===== config.mk =====
export PLATFORM = asap7
export DESIGN_NAME = fetch_unit
export DESIGN_NICKNAME = d
export VERILOG_FILES = /design/src/rtl/fetch_unit_pkg.sv /design/src/rtl/fetch_buffer.sv /design/src/rtl/fetch_unit.sv
export SDC_FILE = /design/constraint.sdc
export NUM_CORES = 1
export LEC_CHECK = 0
export BUFFER_PORTS_ARGS = -buffer_cell BUFx4_ASAP7_75t_R
export CAP_MARGIN = 25
export CORE_ASPECT_RATIO = 0.75
export CORE_UTILIZATION = 46
export CORNER = TC
export DETAILED_ROUTE_END_ITERATION = 10
export PLACE_DENSITY = 0.71
export SYNTH_ARGS = -nofsm -noshare
export SYNTH_HDL_FRONTEND = slang
export SYNTH_SLANG_ARGS = --single-unit

===== constraint.sdc =====
# times in ps, capacitances in fF
create_clock -name clk -period 810 [get_ports clk]
set_input_delay 0 -clock clk [delete_from_list [all_inputs] [get_ports clk]]
set_output_delay 0 -clock clk [all_outputs]
set_load 0.5 [all_outputs]

===== src/rtl/fetch_unit_pkg.sv =====
// Shared fetch-stage types and default widths.
// fetch_entry_t is what the instruction buffer stores: {pc, instr}.
package fetch_unit_pkg;

   localparam int          XLEN             = 32;
   localparam int          IMEM_AW          = 12;
   localparam logic [31:0] RESET_PC_DEFAULT = 32'h0000_0000;
   localparam int          FETCH_BUF_DEPTH  = 2;

   typedef struct packed {
      logic [XLEN-1:0] pc;
      logic [XLEN-1:0] instr;
   } fetch_entry_t;

   // Instruction fetch is always word aligned; low byte-offset bits are dropped.
   function automatic logic [XLEN-1:0] align_pc(input logic [XLEN-1:0] pc);
      return {pc[XLEN-1:2], 2'b00};
   endfunction

endpackage


===== src/rtl/fetch_buffer.sv =====
// Two-entry circular FIFO of fetched {pc, instr} pairs feeding decode.
// Flush empties the buffer and overrides any push or pop in the same cycle.
module fetch_buffer
   import fetch_unit_pkg::*;
(
   input  logic         clk,
   input  logic         rst,
   input  logic         push,
   input  fetch_entry_t push_entry,
   input  logic         pop,
   input  logic         flush,
   output logic [1:0]   count,
   output fetch_entry_t head
);

   fetch_entry_t mem_q [FETCH_BUF_DEPTH];
   logic         rd_ptr_q;
   logic         wr_ptr_q;
   logic [1:0]   count_q;
   logic         do_push;
   logic         do_pop;

   assign do_pop  = pop & (count_q != 2'd0);
   // When full, a push is only legal alongside a pop: it lands in the slot being vacated.
   assign do_push = push & ((count_q != 2'd2) | do_pop);

   always_ff @(posedge clk or posedge rst) begin
      if (rst) begin
         for (int i = 0; i < FETCH_BUF_DEPTH; i++) begin
            mem_q[i] <= '0;
         end
         rd_ptr_q <= 1'b0;
         wr_ptr_q <= 1'b0;
         count_q  <= 2'd0;
      end else if (flush) begin
         rd_ptr_q <= 1'b0;
         wr_ptr_q <= 1'b0;
         count_q  <= 2'd0;
      end else begin
         if (do_push) begin
            mem_q[wr_ptr_q] <= push_entry;
            wr_ptr_q        <= ~wr_ptr_q;
         end
         if (do_pop) begin
            rd_ptr_q <= ~rd_ptr_q;
         end
         case ({do_push, do_pop})
            2'b10:   count_q <= count_q + 2'd1;
            2'b01:   count_q <= count_q - 2'd1;
            default: count_q <= count_q;
         endcase
      end
   end

   assign count = count_q;
   assign head  = mem_q[rd_ptr_q];

endmodule


===== src/rtl/fetch_unit.sv =====
// Instruction fetch stage: owns the PC, issues word reads to imem, and buffers the
// one-cycle-latency responses in a 2-entry FIFO presented to decode via valid/ready.
module fetch_unit
   import fetch_unit_pkg::*;
#(
   parameter int                    DATA_WIDTH = XLEN,
   parameter int                    ADDR_WIDTH = IMEM_AW,
   parameter logic [DATA_WIDTH-1:0] RESET_PC   = RESET_PC_DEFAULT
)(
   input  logic                  clk,
   input  logic                  rst,
   output logic [ADDR_WIDTH-1:0] imem_address,
   input  logic [DATA_WIDTH-1:0] imem_read_data,
   input  logic                  imem_read_data_valid,
   input  logic                  redirect_valid,
   input  logic [DATA_WIDTH-1:0] redirect_pc,
   output logic                  instr_valid,
   output logic [DATA_WIDTH-1:0] instr,
   output logic [DATA_WIDTH-1:0] instr_pc,
   input  logic                  instr_ready
);

   logic [DATA_WIDTH-1:0] pc_q;
   logic [DATA_WIDTH-1:0] inflight_pc_q;
   logic                  inflight_q;
   logic [DATA_WIDTH-1:0] fetch_pc;
   logic [1:0]            count;
   logic [2:0]            occupancy;
   logic                  pop;
   logic                  push;
   logic                  rewind;
   logic                  issue;
   fetch_entry_t          push_entry;
   fetch_entry_t          head;

   assign fetch_pc     = redirect_valid ? align_pc(redirect_pc) : pc_q;
   assign imem_address = fetch_pc[ADDR_WIDTH+1:2];

   assign instr_valid = (count != 2'd0) & ~redirect_valid;
   assign pop         = instr_valid & instr_ready;

   // A redirect discards whatever response arrives in the same cycle.
   assign push   = inflight_q &  imem_read_data_valid & ~redirect_valid;
   assign rewind = inflight_q & ~imem_read_data_valid & ~redirect_valid;

   // Slots committed after this cycle; keeping this under 2 guarantees the FIFO
   // always has room for the response of every read we issue.
   assign occupancy = {1'b0, count} + {2'b00, inflight_q} - {2'b00, pop};
   assign issue     = redirect_valid | (~rewind & (occupancy < 3'd2));

   always_ff @(posedge clk or posedge rst) begin
      if (rst) begin
         pc_q          <= RESET_PC;
         inflight_q    <= 1'b0;
         inflight_pc_q <= '0;
      end else if (issue) begin
         inflight_q    <= 1'b1;
         inflight_pc_q <= fetch_pc;
         pc_q          <= fetch_pc + DATA_WIDTH'(4);
      end else begin
         inflight_q <= 1'b0;
         if (rewind) begin
            pc_q <= inflight_pc_q;
         end
      end
   end

   assign push_entry = '{pc: inflight_pc_q, instr: imem_read_data};

   fetch_buffer u_fetch_buffer (
      .clk        (clk),
      .rst        (rst),
      .push       (push),
      .push_entry (push_entry),
      .pop        (pop),
      .flush      (redirect_valid),
      .count      (count),
      .head       (head)
   );

   assign instr    = head.instr;
   assign instr_pc = head.pc;

endmodule


**After elaboration in Yosys (flattened, before gate mapping)**

Index checks and enable logic that the tools add are counted.

- Flip-flop bits (word level): 197
- Bits of input ports: 69
- Output and inout bits: 77
- Word-level logic and storage cells: 63

- $add $sub $neg: 5
- Order comparisons: 4
- Equal/unequal tests: 3
- Multiplexer cells: 16
- Bitwise logic cells: 18
- Reductions and logical operators: 7

Operator list:

| kind | number |
|---|---|
| 2-to-1 mux 64 bit | 4 |
| bitwise mux 128 bit | 1 |
| 2-to-1 mux 32 bit | 3 |
| demux 64 bit (select 1 bit) | 1 |
| adder 32 x 3 -> 32 bit (second input constant) | 1 |
| AND 1 bit | 9 |
| nonzero test 2 bit | 4 |
| 2-to-1 mux 1 bit | 5 |
| NOT 1 bit | 5 |
| greater-or-equal comparator 2 bit (second input constant) | 2 |
| NOT 1 -> 2 bit | 2 |
| case mux 2 bit (2 select lines) | 1 |
| adder 2 x 1 -> 3 bit | 1 |
| less-than comparator 3 x 2 -> 1 bit (second input constant) | 1 |
| nonzero test 3 bit | 1 |
| subtractor 3 x 1 -> 3 bit | 1 |
| adder 2 x 1 -> 2 bit (second input constant) | 1 |
| equality test 2 x 1 -> 1 bit (second input constant) | 1 |
| equality test 2 bit (second input constant) | 1 |
| less-than comparator 2 x 1 -> 1 bit (second input constant) | 1 |
| 2-to-1 mux 2 bit | 1 |
| inequality test 2 bit (second input constant) | 1 |
| OR 1 bit | 2 |
| AND reduction 2 bit | 1 |
| 2 further kinds | 2 |

**Longest topological paths before layout**

Gate-level depths: netlist of the first run.

- Depth in word-level cells: 9
- Depth in mapped cells: 10
- Gate-level depth less buffers: 6

**Hierarchy**

Synthesis of the first run repeated with hierarchy kept, for this count alone.

- Cell total of the unflattened synthesis: 1202
- Area, all modules: 163.996 sq um

By module, submodules not included:

| module | times used | cells an instance | area an instance (sq um) | sequential area each (sq um) |
|---|---|---|---|---|
| fetch_buffer | 1 | 733 | 100.981 | 50.039 |
| fetch_unit | 1 | 469 | 63.015 | 24.640 |

**Worst setup path before layout of the first run**

Ideal clock, no wire load.

- Kind: reg-to-reg
- From: reg pc_q[3]
- To: reg pc_q[22]
- Library setup time: 26.7 ps
- Arrival: 266.1 ps
- Slack: 517.2 ps
- Cell stages (with the launch flop): 8
- Cells stage by stage: DFFASRHQNx1 -> OR3x1 -> AOI22x1 -> AND3x2 -> BUFx6f -> AND3x1 -> XNOR2x2 -> OAI21x1

- Longest elaborated chain between the ends: 3

RTL lines:

| element | RTL line | source |
|---|---|---|
| start, declared | fetch_unit.sv:23 | `logic [DATA_WIDTH-1:0] pc_q;` |
| start signal, assigned | fetch_unit.sv:59 | `pc_q <= fetch_pc + DATA_WIDTH'(4);` |
| start signal, assigned | fetch_unit.sv:63 | `pc_q <= inflight_pc_q;` |
| 2-to-1 mux 32 bit | fetch_unit.sv:36 | `assign fetch_pc = redirect_valid ? align_pc(redirect_pc) : pc_q;` |
| adder 32 x 3 -> 32 bit | fetch_unit.sv:59 |  |
| 2-to-1 mux 32 bit | fetch_unit.sv:56 | `end else if (issue) begin` |

Every way passes these cells.
A chain may end at the register's enable or synchronous reset.

**Worst setup path after layout of the first run**

- From: reg u_fetch_buffer.count_q[0], in the netlist u_fetch_buffer.count[0]
- To: reg pc_q[16]

- Longest elaborated chain between the ends: 8

RTL lines:

| element | RTL line | source |
|---|---|---|
| start, declared | fetch_buffer.sv:19 | `logic [1:0] count_q;` |
| start signal, assigned | fetch_buffer.sv:48 | `2'b10: count_q <= count_q + 2'd1;` |
| start signal, assigned | fetch_buffer.sv:49 | `2'b01: count_q <= count_q - 2'd1;` |
| start signal, assigned | fetch_buffer.sv:50 | `default: count_q <= count_q;` |
| nonzero test 2 bit | fetch_unit.sv:39 | `assign instr_valid = (count != 2'd0) & ~redirect_valid;` |
| AND 1 bit | fetch_unit.sv:39 |  |
| AND 1 bit | fetch_unit.sv:40 | `assign pop = instr_valid & instr_ready;` |
| subtractor 3 x 1 -> 3 bit * | fetch_unit.sv:48 | `assign occupancy = {1'b0, count} + {2'b00, inflight_q} - {2'b00, pop};` |
| less-than comparator 3 x 2 -> 1 bit * | fetch_unit.sv:49 | `assign issue = redirect_valid \| (~rewind & (occupancy < 3'd2));` |
| AND 1 bit * | fetch_unit.sv:49 |  |
| OR 1 bit * | fetch_unit.sv:49 |  |
| 2-to-1 mux 32 bit / nonzero test 2 bit (equally long branches) | -- |  |

Every way passes the cells marked *; elsewhere a longest branch is shown, timed or not.

==> results of run 1 <==
[metrics by stage]
stage	utilization [%]	cell area [sq um]	power (mW)
global placement	52.3	178	0.784
floorplan	-	167	0.707
global route	58.4	199	1.15
finish	58.4	199	1.11
CTS	58.4	199	1.11
detailed placement	52.3	178	0.788
[sequential cells by signal, indices dropped and copies added (netlist names)]
| register | count |
|---|---|
| u_fetch_buffer.rd_ptr_q | 1 |
| pc_q | 32 |
| inflight_pc_q | 32 |
| inflight_q | 1 |
| u_fetch_buffer.count | 2 |
| u_fetch_buffer.wr_ptr_q | 1 |
| u_fetch_buffer.mem_q | 128 |
[routing by layer]
layer / up-vias / global-route usage (%) / wire [um]
M6: 0 / 0 / 0
M3: 579 / 19.9 / 1690
M2: 6443 / 22.3 / 1260
M5: 0 / 2.03 / 98
M4: 110 / 2.91 / 269
M7: - / 0 / 0
M1: 4373 / - / -
[how the worst min path moves through the flow]
stage                       startpoint                              endpoint  slack (ps)
floorplan            imem_read_data[0]  u_fetch_buffer.mem_q[64]$_DFFE_PP0P_          11
detailed placement   imem_read_data[5]  u_fetch_buffer.mem_q[69]$_DFFE_PP0P_          36
CTS                 imem_read_data[25]  u_fetch_buffer.mem_q[89]$_DFFE_PP0P_        0.04
global route        imem_read_data[25]  u_fetch_buffer.mem_q[89]$_DFFE_PP0P_         0.1
finish                 redirect_pc[22]         inflight_pc_q[22]$_DFFE_PP0P_           3
global placement    imem_read_data[31]  u_fetch_buffer.mem_q[95]$_DFFE_PP0P_          35
[what timing repair did]
action | 4_1_cts | 5_1_grt
endpoints found under the hold margin | 190 | 1
setup buffers | 0 | 0
setup endpoints to repair | 0 | 0
hold buffers | 183 | 1
[cells by family after synthesis]
family / after synthesis / share of synthesized area (%)
compound gates: 390 / 25.5
xor+xnor: 16 / 1.65
buf+inv: 202 / 7.83
flops: 197 / 47.1
other cells: 1 / 0.0276
simple gates: 314 / 17.9
[power breakdown]
group	leakage, nW	internal, mW	switching, mW
clock network	11.5	0.188	0.114
logic	92.7	0.230	0.156
registers	35.9	0.373	0.0507
[placed cells by master (no fill, tap or decap), types with 8 or more instances in the layout]
cell type / instances
BUFx16f: 16
OA211x2: 24
DFFASRHQNx1: 197
OA21x2: 201
NOR2x1: 32
AO21x1: 109
AND2x2: 17
BUFx4: 143
AOI21x1: 31
NAND2x1: 172
AND4x1: 11
INVx1: 96
TIEHIx1: 197
OR2x2: 31
AND3x1: 34
BUFx10: 8
BUFx2: 185
OR3x1: 8
[final cells by class]
class                   count  area share (%)
well taps                 118            1.73
clock inverters             3           0.139
inverters                  99            2.21
clock buffers              27            3.61
tie cells                 197            4.33
repair buffers            335            14.5
multi-input cells         720            35.9
flip-flops and latches    197            37.5
[critical path: cells and delay by family, from the launching register on]
family | cells | cell delay [ps]
simple gates | 2 | 79
compound gates | 3 | 74
buf+inv | 3 | 229
flops | 1 | 70
==> flow_summary.ini, run 1 <==
[run_status]
status = complete, but fails checks
violations = max-slew violations

[floorplan]
num_rows = 59
core-area_sq_um = 341
die-height_um = 18.1
die_area_sq_um = 424
start_util_pct = 46.6
io_pins = 146
die_w_um = 23.4

[min_path]
worstHoldPathCells = 4
hold_class = primary input to flop

[synthesis]
synth-seq-cells = 197
synth_top_cell_by_area = DFFASRHQNx1
yosysSeqAreaShare_pct = 47.1
synth.most_common_cell = OA21x2
post_synth_num_cell_types = 38
synthFlopType = DFFASRHQNx1
yosys_warnings = 1
synth_area_leaders = DFFASRHQNx1, OA21x2, NAND2x1
synthTopCellsByCount = OA21x2, DFFASRHQNx1, NAND2x1
synth_cells = 1120
async_reset_ff_share_pct = 100
synth_area_per_cell_sq_um = 0.142
synth_top_area_share_pct = 47.1
syn_area_sq_um = 159

[sta]
setup_ws_ps = 289
maxSlewHeadroom_pct = -4.33
rsz0062_at_grt = no
hold_viol_final = 0
timing.final.crit_share_pct = 64.3
fmax_mhz = 1920
worst_slew_pin_slew_ps = 334
slew_viol_final = 34
hold-worst-slack_ps = 2.66
fin_crit_ps = 521
tns_ps = 0
setup_violations = 0
finalClockSkew_ps = 7.08

[power]
power_leakage_nw = 140
power.density_mw_per_mm2 = 5590
ir_drop_v = 0.00240

[detailed_routing]
ant_nets = 0
vias_per_cell = 6.78
drt_iter0_drc = 287
wirelength_um = 3320
vias = 11500
wl_per_cell_um = 1.96
drc = 0
drtPass1Iterations = 4

[grt]
grt_usage_pct = 9.62
grt-ovfl-total = 0
grt_max_degree = 130
grt_pass1_wl_um = 5330
grt_pass1_vias = 10900

[setup_path]
worstPathCellList = OR2x2 -> OA211x2 -> AOI221x1 -> BUFx3 -> INVx2 -> AND4x1 -> AOI211x1 -> BUFx2
cp-end-kind = flop
arrival_ps = 580
setup.worst_path.start = u_fetch_buffer.count[0]$_DFFE_PP0P_
endpoint = pc_q[16]$_DFFE_PP0P_
cp_max_fo = 76
slowest_delay_ps = 121
timing.rr.start = u_fetch_buffer.count[0]$_DFFE_PP0P_
required_ps = 869
slowest_stage = INVx2
startpoint_type = flop
reg2reg_depth = 8
r2r_end = pc_q[16]$_DFFE_PP0P_
path_class = flop to flop
r2r_slack_ps = 289

[final_layout]
multi_input_area_sq_um = 71.5
post_layout_nonfiller_instances = 1696
final_nets = 1636
n_antenna_cell = 0
fillCellCount = 1773
drive_gt1_share_pct = 42.1
area_growth_syn_to_layout_pct = 25.4
seqCellArea_sq_um = 74.7

[job]
cap_violations = 0

[placement]
gp_congestion = 0.536
dpl.hpwl_um = 2020
dp_slack_ps = 243
port_buffers = 143
dp.cells = 1482

[clock_tree]
cts_tree = done
cts_buffers = 17
clkSlewWorstSetupHoldPaths_ps = 14
cts-root-buf = BUFx8
cts.repair.resized = 0
clockBufferDepth = 2
htreeDepth = 4
cts_sinks = 197
worstSkewPairLatency_ps = 81
No activity file was read; power rests on OpenSTA's default activity.
==> run 2: changes to the inputs <==
Settings changed: ABC_AREA set to 1, PLACE_DENSITY 0.71 to 0.73.
Clock period 810 ps to 420 ps, I/O delays scaled along.
==> run 2 against run 1 <==
Against the previous run: the flow finishes with violations (negative hold slack); via count rose by 5.6%; synthesized area is 3.4% higher; power grew to 2.6 times the previous value; first-iteration DRC count fell by 33%; sequential cell count did not move; clock power is 86% higher; sequential power rose to 2.6 times the previous value; core utilization up 1.5 points; cell area is 6.1% higher; highest routed layer unchanged.
==> flow_summary.ini, run 2 <==
[synthesis]
synth.most_common_cell = NOR2x1
synth_top_area_share_pct = 45.5
async_reset_ff_share_pct = 100
synthTopCellsByCount = NOR2x1, DFFASRHQNx1, AO21x1
yosys_warnings = 1
synth_top_cell_by_area = DFFASRHQNx1
synthFlopType = DFFASRHQNx1
synth-seq-cells = 197
synth_cells = 1183
post_synth_num_cell_types = 29
syn_area_sq_um = 164
synth_area_leaders = DFFASRHQNx1, NOR2x1, AO21x1
yosysSeqAreaShare_pct = 45.5
synth_area_per_cell_sq_um = 0.139

[sta]
timing.final.crit_share_pct = 95.0
setup_violations = 0
hold-worst-slack_ps = -2.62
tns_ps = 0
rsz0062_at_grt = no
slew_viol_final = 0
finalClockSkew_ps = 7.55
fmax_mhz = 2510
hold_viol_final = 1
maxSlewHeadroom_pct = 17.0
worst_slew_pin_slew_ps = 266
fin_crit_ps = 399

[clock_tree]
cts-root-buf = BUFx8
htreeDepth = 4
postCtsSetupBuffers = 0
clkSlewWorstSetupHoldPaths_ps = 15
cts_sinks = 197
clockBufferDepth = 2
worstSkewPairLatency_ps = 81
cts_tree = done
cts_buffers = 17

[detailed_routing]
drc = 0
wirelength_um = 3560
wl_per_cell_um = 1.93
vias = 12100
wl_m2_um = 1420
wl_m3_um = 1740
ant_nets = 0
vias_per_cell = 6.59
drtPass1Iterations = 4
route.m4.wl_um = 291
drt_iter0_drc = 193

[grt]
grt_pass1_vias = 11500
grt_pass1_wl_um = 5720
grt_usage_pct = 10.1
grt-ovfl-total = 0
grt_max_degree = 101

[floorplan]
die_area_sq_um = 437
die-height_um = 18.4
num_rows = 60
core-area_sq_um = 353
start_util_pct = 46.5
die_w_um = 23.8
io_pins = 146

[final_layout]
area_growth_syn_to_layout_pct = 28.8
drive_gt1_share_pct = 30.9
largest_register_ffs = 128
largestRegisters = u_fetch_buffer.mem_q: 128 flops, inflight_pc_q: 32 flops, pc_q: 32 flops
n_antenna_cell = 0
post-route-util_pct = 59.9
final_cell_mix = BUFx2, NOR2x1, DFFASRHQNx1, TIEHIx1, AO21x1
final_common_cell = BUFx2
regMostFlops = u_fetch_buffer.mem_q
final_nets = 1778

[setup_path]
cp-end-kind = flop
arrival_ps = 461
required_ps = 482
path_class = flop to flop
startpoint_type = flop
cp_max_fo = 25

[run_status]
status = complete, but fails checks
violations = negative hold slack

[power]
power.density_mw_per_mm2 = 13900
power_leakage_nw = 142
ir_drop_v = 0.00768

[min_path]
hold_class = primary input to asynchronous set/reset pin

[placement]
dpl.hpwl_um = 2330
gp_congestion = 0.553
port_buffers = 143

[job]
cap_violations = 0
-- run 2: cell count changes in the layout (fill, tap and decap cells not counted), moves of 24 or more --
cell     delta
AND2x2     +71
AO21x1     +57
AOI21x1    +74
BUFx2      +40
NAND2x1    -73
NOR2x1    +174
OA211x2    -24
OA21x2    -200
OAI21x1    +49
OR2x2      -30
-- run 2: path summary, 6_finish.rpt --
kind / start / endpoint / slack (ps) / depth (start not counted)
max reg2reg: u_fetch_buffer.count[1]$_DFFE_PP0P_ / pc_q[2]$_DFFE_PP0P_ / 21 / 9
min: rst / u_fetch_buffer.mem_q[77]$_DFFE_PP0P_ / -3 / 5
max: u_fetch_buffer.count[1]$_DFFE_PP0P_ / pc_q[2]$_DFFE_PP0P_ / 21 / 9
max in group asynchronous: rst / pc_q[5]$_DFFE_PP0P_ / 252 / 6
min reg2reg: pc_q[4]$_DFFE_PP0P_ / pc_q[4]$_DFFE_PP0P_ / 61 / 1
min in group clk: imem_read_data_valid / pc_q[9]$_DFFE_PP0P_ / 6 / 5
-- run 2: repair_timing --
action | CTS | global route
setup endpoints to repair | 0 | 0
hold buffers | 224 | 1
endpoints found under the hold margin | 217 | 4
resized for setup | 0 | 0
-- run 2: stage by stage --
| stage | hold WS, ps | power [mW] | cell area, sq um | setup WS [ps] | std cells |
|---|---|---|---|---|---|
| 5_1_grt | 4.14 | 3.05 | 211 | 2.67 | 1842 |
| 2_1_floorplan | 7.90 | 1.99 | 173 | 103 | 1379 |
| 6_report | -2.62 | 2.94 | 211 | 21.1 | 1842 |
| 4_1_cts | 1.30 | 2.95 | 211 | 21.0 | 1841 |
| 3_3_place_gp | 33.0 | 2.29 | 187 | 39.8 | 1585 |
| 3_5_place_dp | 33.3 | 2.31 | 187 | 38.0 | 1585 |
-- run 2: layout make-up --
cell class / count / area [sq um]
Clock buffer: 20 / 5.89
Clock inverter: 12 / 1.74
Fill cell: 1783 / 141
Inverter: 104 / 4.71
Multi-Input combinational cell: 802 / 78.5
Sequential cell: 197 / 74.7
Tap cell: 120 / 3.50
Tie cell: 197 / 8.62
Timing Repair Buffer: 390 / 33.6
-- run 2: per-layer routing --
layer	vias up	global-route usage, %	share of wire [%]
M2	6778	24.9	40
M1	4639	-	-
M7	-	0	0
M4	124	2.37	8.2
M5	0	2.61	3.2
M3	606	19.7	49
M6	0	0	0
-- run 2: worst max-delay path, cell delays in order (launching register included) --
cell and delay [ps]:
DFFASRHQNx1 77, AOI21x1 33, AOI21x1 25, INVx1 14, AOI21x1 14, OAI21x1 33, NOR2x2 80, INVx2 51
OAI22x1 26, BUFx2 23
-- run 2: kinds of logic after synthesis --
group                     after synthesis  synth area share, %
and+or+nand+nor                       453                 25.5
other                                   1               0.0267
DFF                                   197                 45.5
xor gates and xnor gates                9                0.880
buffers and inverters                 183                 6.61
AOI/OAI and AO/OA                     340                 21.5
-- run 2: where the power goes --
part	switching [mW]	internal, mW
Sequential	0.199	0.899
Clock	0.247	0.316
Combinational	0.577	0.702
Total	1.02	1.92
==> run 3: changes to the inputs <==
Settings changed: CTS_CLUSTER_DIAMETER set to 10, GPL_TIMING_DRIVEN set to 0.
==> run 3 against run 2 <==
Against the previous run: the run now ends clean; largest cell class unchanged; register-to-register slack gained 31 ps; clock power about the same; largest power group unchanged; via count increased by 6.0%; non-clock buffer count rose by 54; first-iteration DRC count up 41%; clock skew is 0.25 ps lower; critical path depth shrank 1; sequential cell count did not move; wire length is 13% higher; combinational power increased by 3%.
==> flow_summary.ini, run 3 (synthesized netlist as in run 2, its figures left out) <==
[grt]
grt_pass1_vias = 11700
gr-usage-m3_pct = 21.4
grt_usage_pct = 11.1
grtUsagem4_pct = 2.63
grt_max_degree = 85
grt-ovfl-total = 0
grt_pass1_wl_um = 6190
top_usage_layer = M2
grt_util_m2_pct = 28.7

[floorplan]
start_util_pct = 46.5
die_area_sq_um = 437
die-height_um = 18.4
io_pins = 146
die_w_um = 23.8
num_rows = 60
core-area_sq_um = 353

[setup_path]
worstPathCellList = AOI21x1 -> AOI21x1 -> INVx1 -> AOI21x1 -> OAI21x1 -> BUFx2 -> BUFx2 -> AO21x1
r2r_slack_ps = 52
r2r_end = inflight_pc_q[20]$_DFFE_PP0P_
crit_buf_inv = 3
slowest_delay_ps = 81
slowest_stage = DFFASRHQNx1
startpoint_type = flop
path_class = flop to flop
crit_top_cell = AOI21x1
crit_family = compound AO/OA/AOI/OAI gates
cp-end-kind = flop
cp_max_fo = 10
reg2reg_depth = 8
arrival_ps = 425
timing.rr.start = u_fetch_buffer.count[1]$_DFFE_PP0P_
required_ps = 477

[detailed_routing]
vias_per_cell = 6.79
wirelength_um = 4010
vias = 12900
drt_iter0_drc = 272
drtPass1Iterations = 3
drc = 0
wl_per_cell_um = 2.12
ant_nets = 0

[placement]
gp_congestion = 0.582
port_buffers = 141
dpl.hpwl_um = 2840
placed_cell_area_sq_um = 191
dp_slack_ps = 62.5

[sta]
timing.final.crit_share_pct = 87.7
worst_slew_pin_slew_ps = 148
slew_viol_final = 0
finalClockSkew_ps = 7.30
fin_crit_ps = 368
setup_violations = 0
hold-worst-slack_ps = 3.78
setup_ws_ps = 51.8
tns_ps = 0
rsz0062_at_grt = no
fmax_mhz = 2720
hold_viol_final = 0
maxSlewHeadroom_pct = 53.9

[min_path]
hp-start = redirect_pc[21]
worstHoldPathCells = 7
hold_class = primary input to flop
hold_end = pc_q[21]$_DFFE_PP0P_

[final_layout]
regMostFlops = u_fetch_buffer.mem_q
largestRegisters = u_fetch_buffer.mem_q: 128 flops, inflight_pc_q: 32 flops, pc_q: 32 flops
area_growth_syn_to_layout_pct = 31.2
drive_gt1_share_pct = 32.9
final_common_cell = BUFx2
multi_input_area_sq_um = 78.5
final_cell_mix = BUFx2, NOR2x1, DFFASRHQNx1, TIEHIx1, AO21x1
final_nets = 1832
fillCellCount = 1828
seqCellArea_sq_um = 74.7
largest_register_ffs = 128
n_antenna_cell = 0
final_area_sq_um = 215

[power]
switching_share_pct = 35.2
switchingPower_mw = 1.05
power_frac_clock_pct = 18.9
power.density_mw_per_mm2 = 13900
seqPwrFrac_pct = 36.8
ir_drop_v = 0.00689
power_leakage_nw = 147
power.internal_mw = 1.94
finalPower_mw = 2.99
pwr-share-comb_pct = 44.3

[job]
cap_violations = 0

[clock_tree]
cts_buffers = 17
clockBufferDepth = 2
worstSkewPairLatency_ps = 81
htreeDepth = 4
cts-root-buf = BUFx8
clkSlewWorstSetupHoldPaths_ps = 15
cts_sinks = 197
cts_tree = done
cts.repair.resized = 0

[run_status]
status = completed
run 3: cell types whose count changed in the layout (fill, tap and decap cells not counted), sizes merged:
cell and change:
BUF +54
run 3: power groups by stage:
stage | logic (mW) | registers, mW | clock network [mW]
after floorplan | 0.903 | 1.09 | 0
after detailed placement | 1.23 | 1.11 | 0
after CTS | 1.32 | 1.10 | 0.567
after global routing | 1.39 | 1.11 | 0.585
after global placement | 1.22 | 1.11 | 0
final | 1.32 | 1.10 | 0.563
run 3: per-layer routing:
metal / vias to the layer above / wire length [um]
M1: 4747 / -
M2: 7115 / 1570
M3: 894 / 1910
M4: 122 / 445
M5: 2 / 95
M6: 0 / 0
M7: - / 0
run 3: cell type report:
cell class,count,area share [%]
well taps,120,1.63
clock inverters,12,0.813
inverters,104,2.18
flip-flops and latches,197,34.7
plain buffers,79,2.89
clock buffers,20,2.74
tie cells,197,4.00
repair buffers,365,14.6
multi-input cells,802,36.4
run 3: repair_timing:
action | 4_1_cts | 5_1_grt
setup buffers | 0 | 0
hold endpoints to repair | 317 | 2
hold buffers | 220 | 2
run 3: worst max path at each step:
stage / startpoint / endpoint / slack, ps / depth (start not counted)
after floorplan: u_fetch_buffer.count[0]$_DFFE_PP0P_ / pc_q[18]$_DFFE_PP0P_ / 103 / 10
after global placement: rst / pc_q[29]$_DFFE_PP0P_ / 50 / 2
after detailed placement: u_fetch_buffer.count[1]$_DFFE_PP0P_ / pc_q[23]$_DFFE_PP0P_ / 63 / 9
after CTS: u_fetch_buffer.count[1]$_DFFE_PP0P_ / u_fetch_buffer.mem_q[10]$_DFFE_PP0P_ / 60 / 9
after global routing: u_fetch_buffer.count[0]$_DFFE_PP0P_ / u_fetch_buffer.mem_q[14]$_DFFE_PP0P_ / 43 / 10
final: u_fetch_buffer.count[1]$_DFFE_PP0P_ / inflight_pc_q[20]$_DFFE_PP0P_ / 52 / 8
run 3: worst min-delay path, cell delays in order:
cell	delay [ps]
BUFx2	13
BUFx4	21
NAND2x1	10
OAI21x1	14
AOI21x1	11
NAND3x1	14
NAND3x1	10
run 3: per-stage QoR:
step                      std cells  util (%)
after detailed placement       1642      54.3
final                          1896      61.1
after global routing           1896      61.1
after CTS                      1894      61.0
after floorplan                1379         -
after global placement         1640      54.0
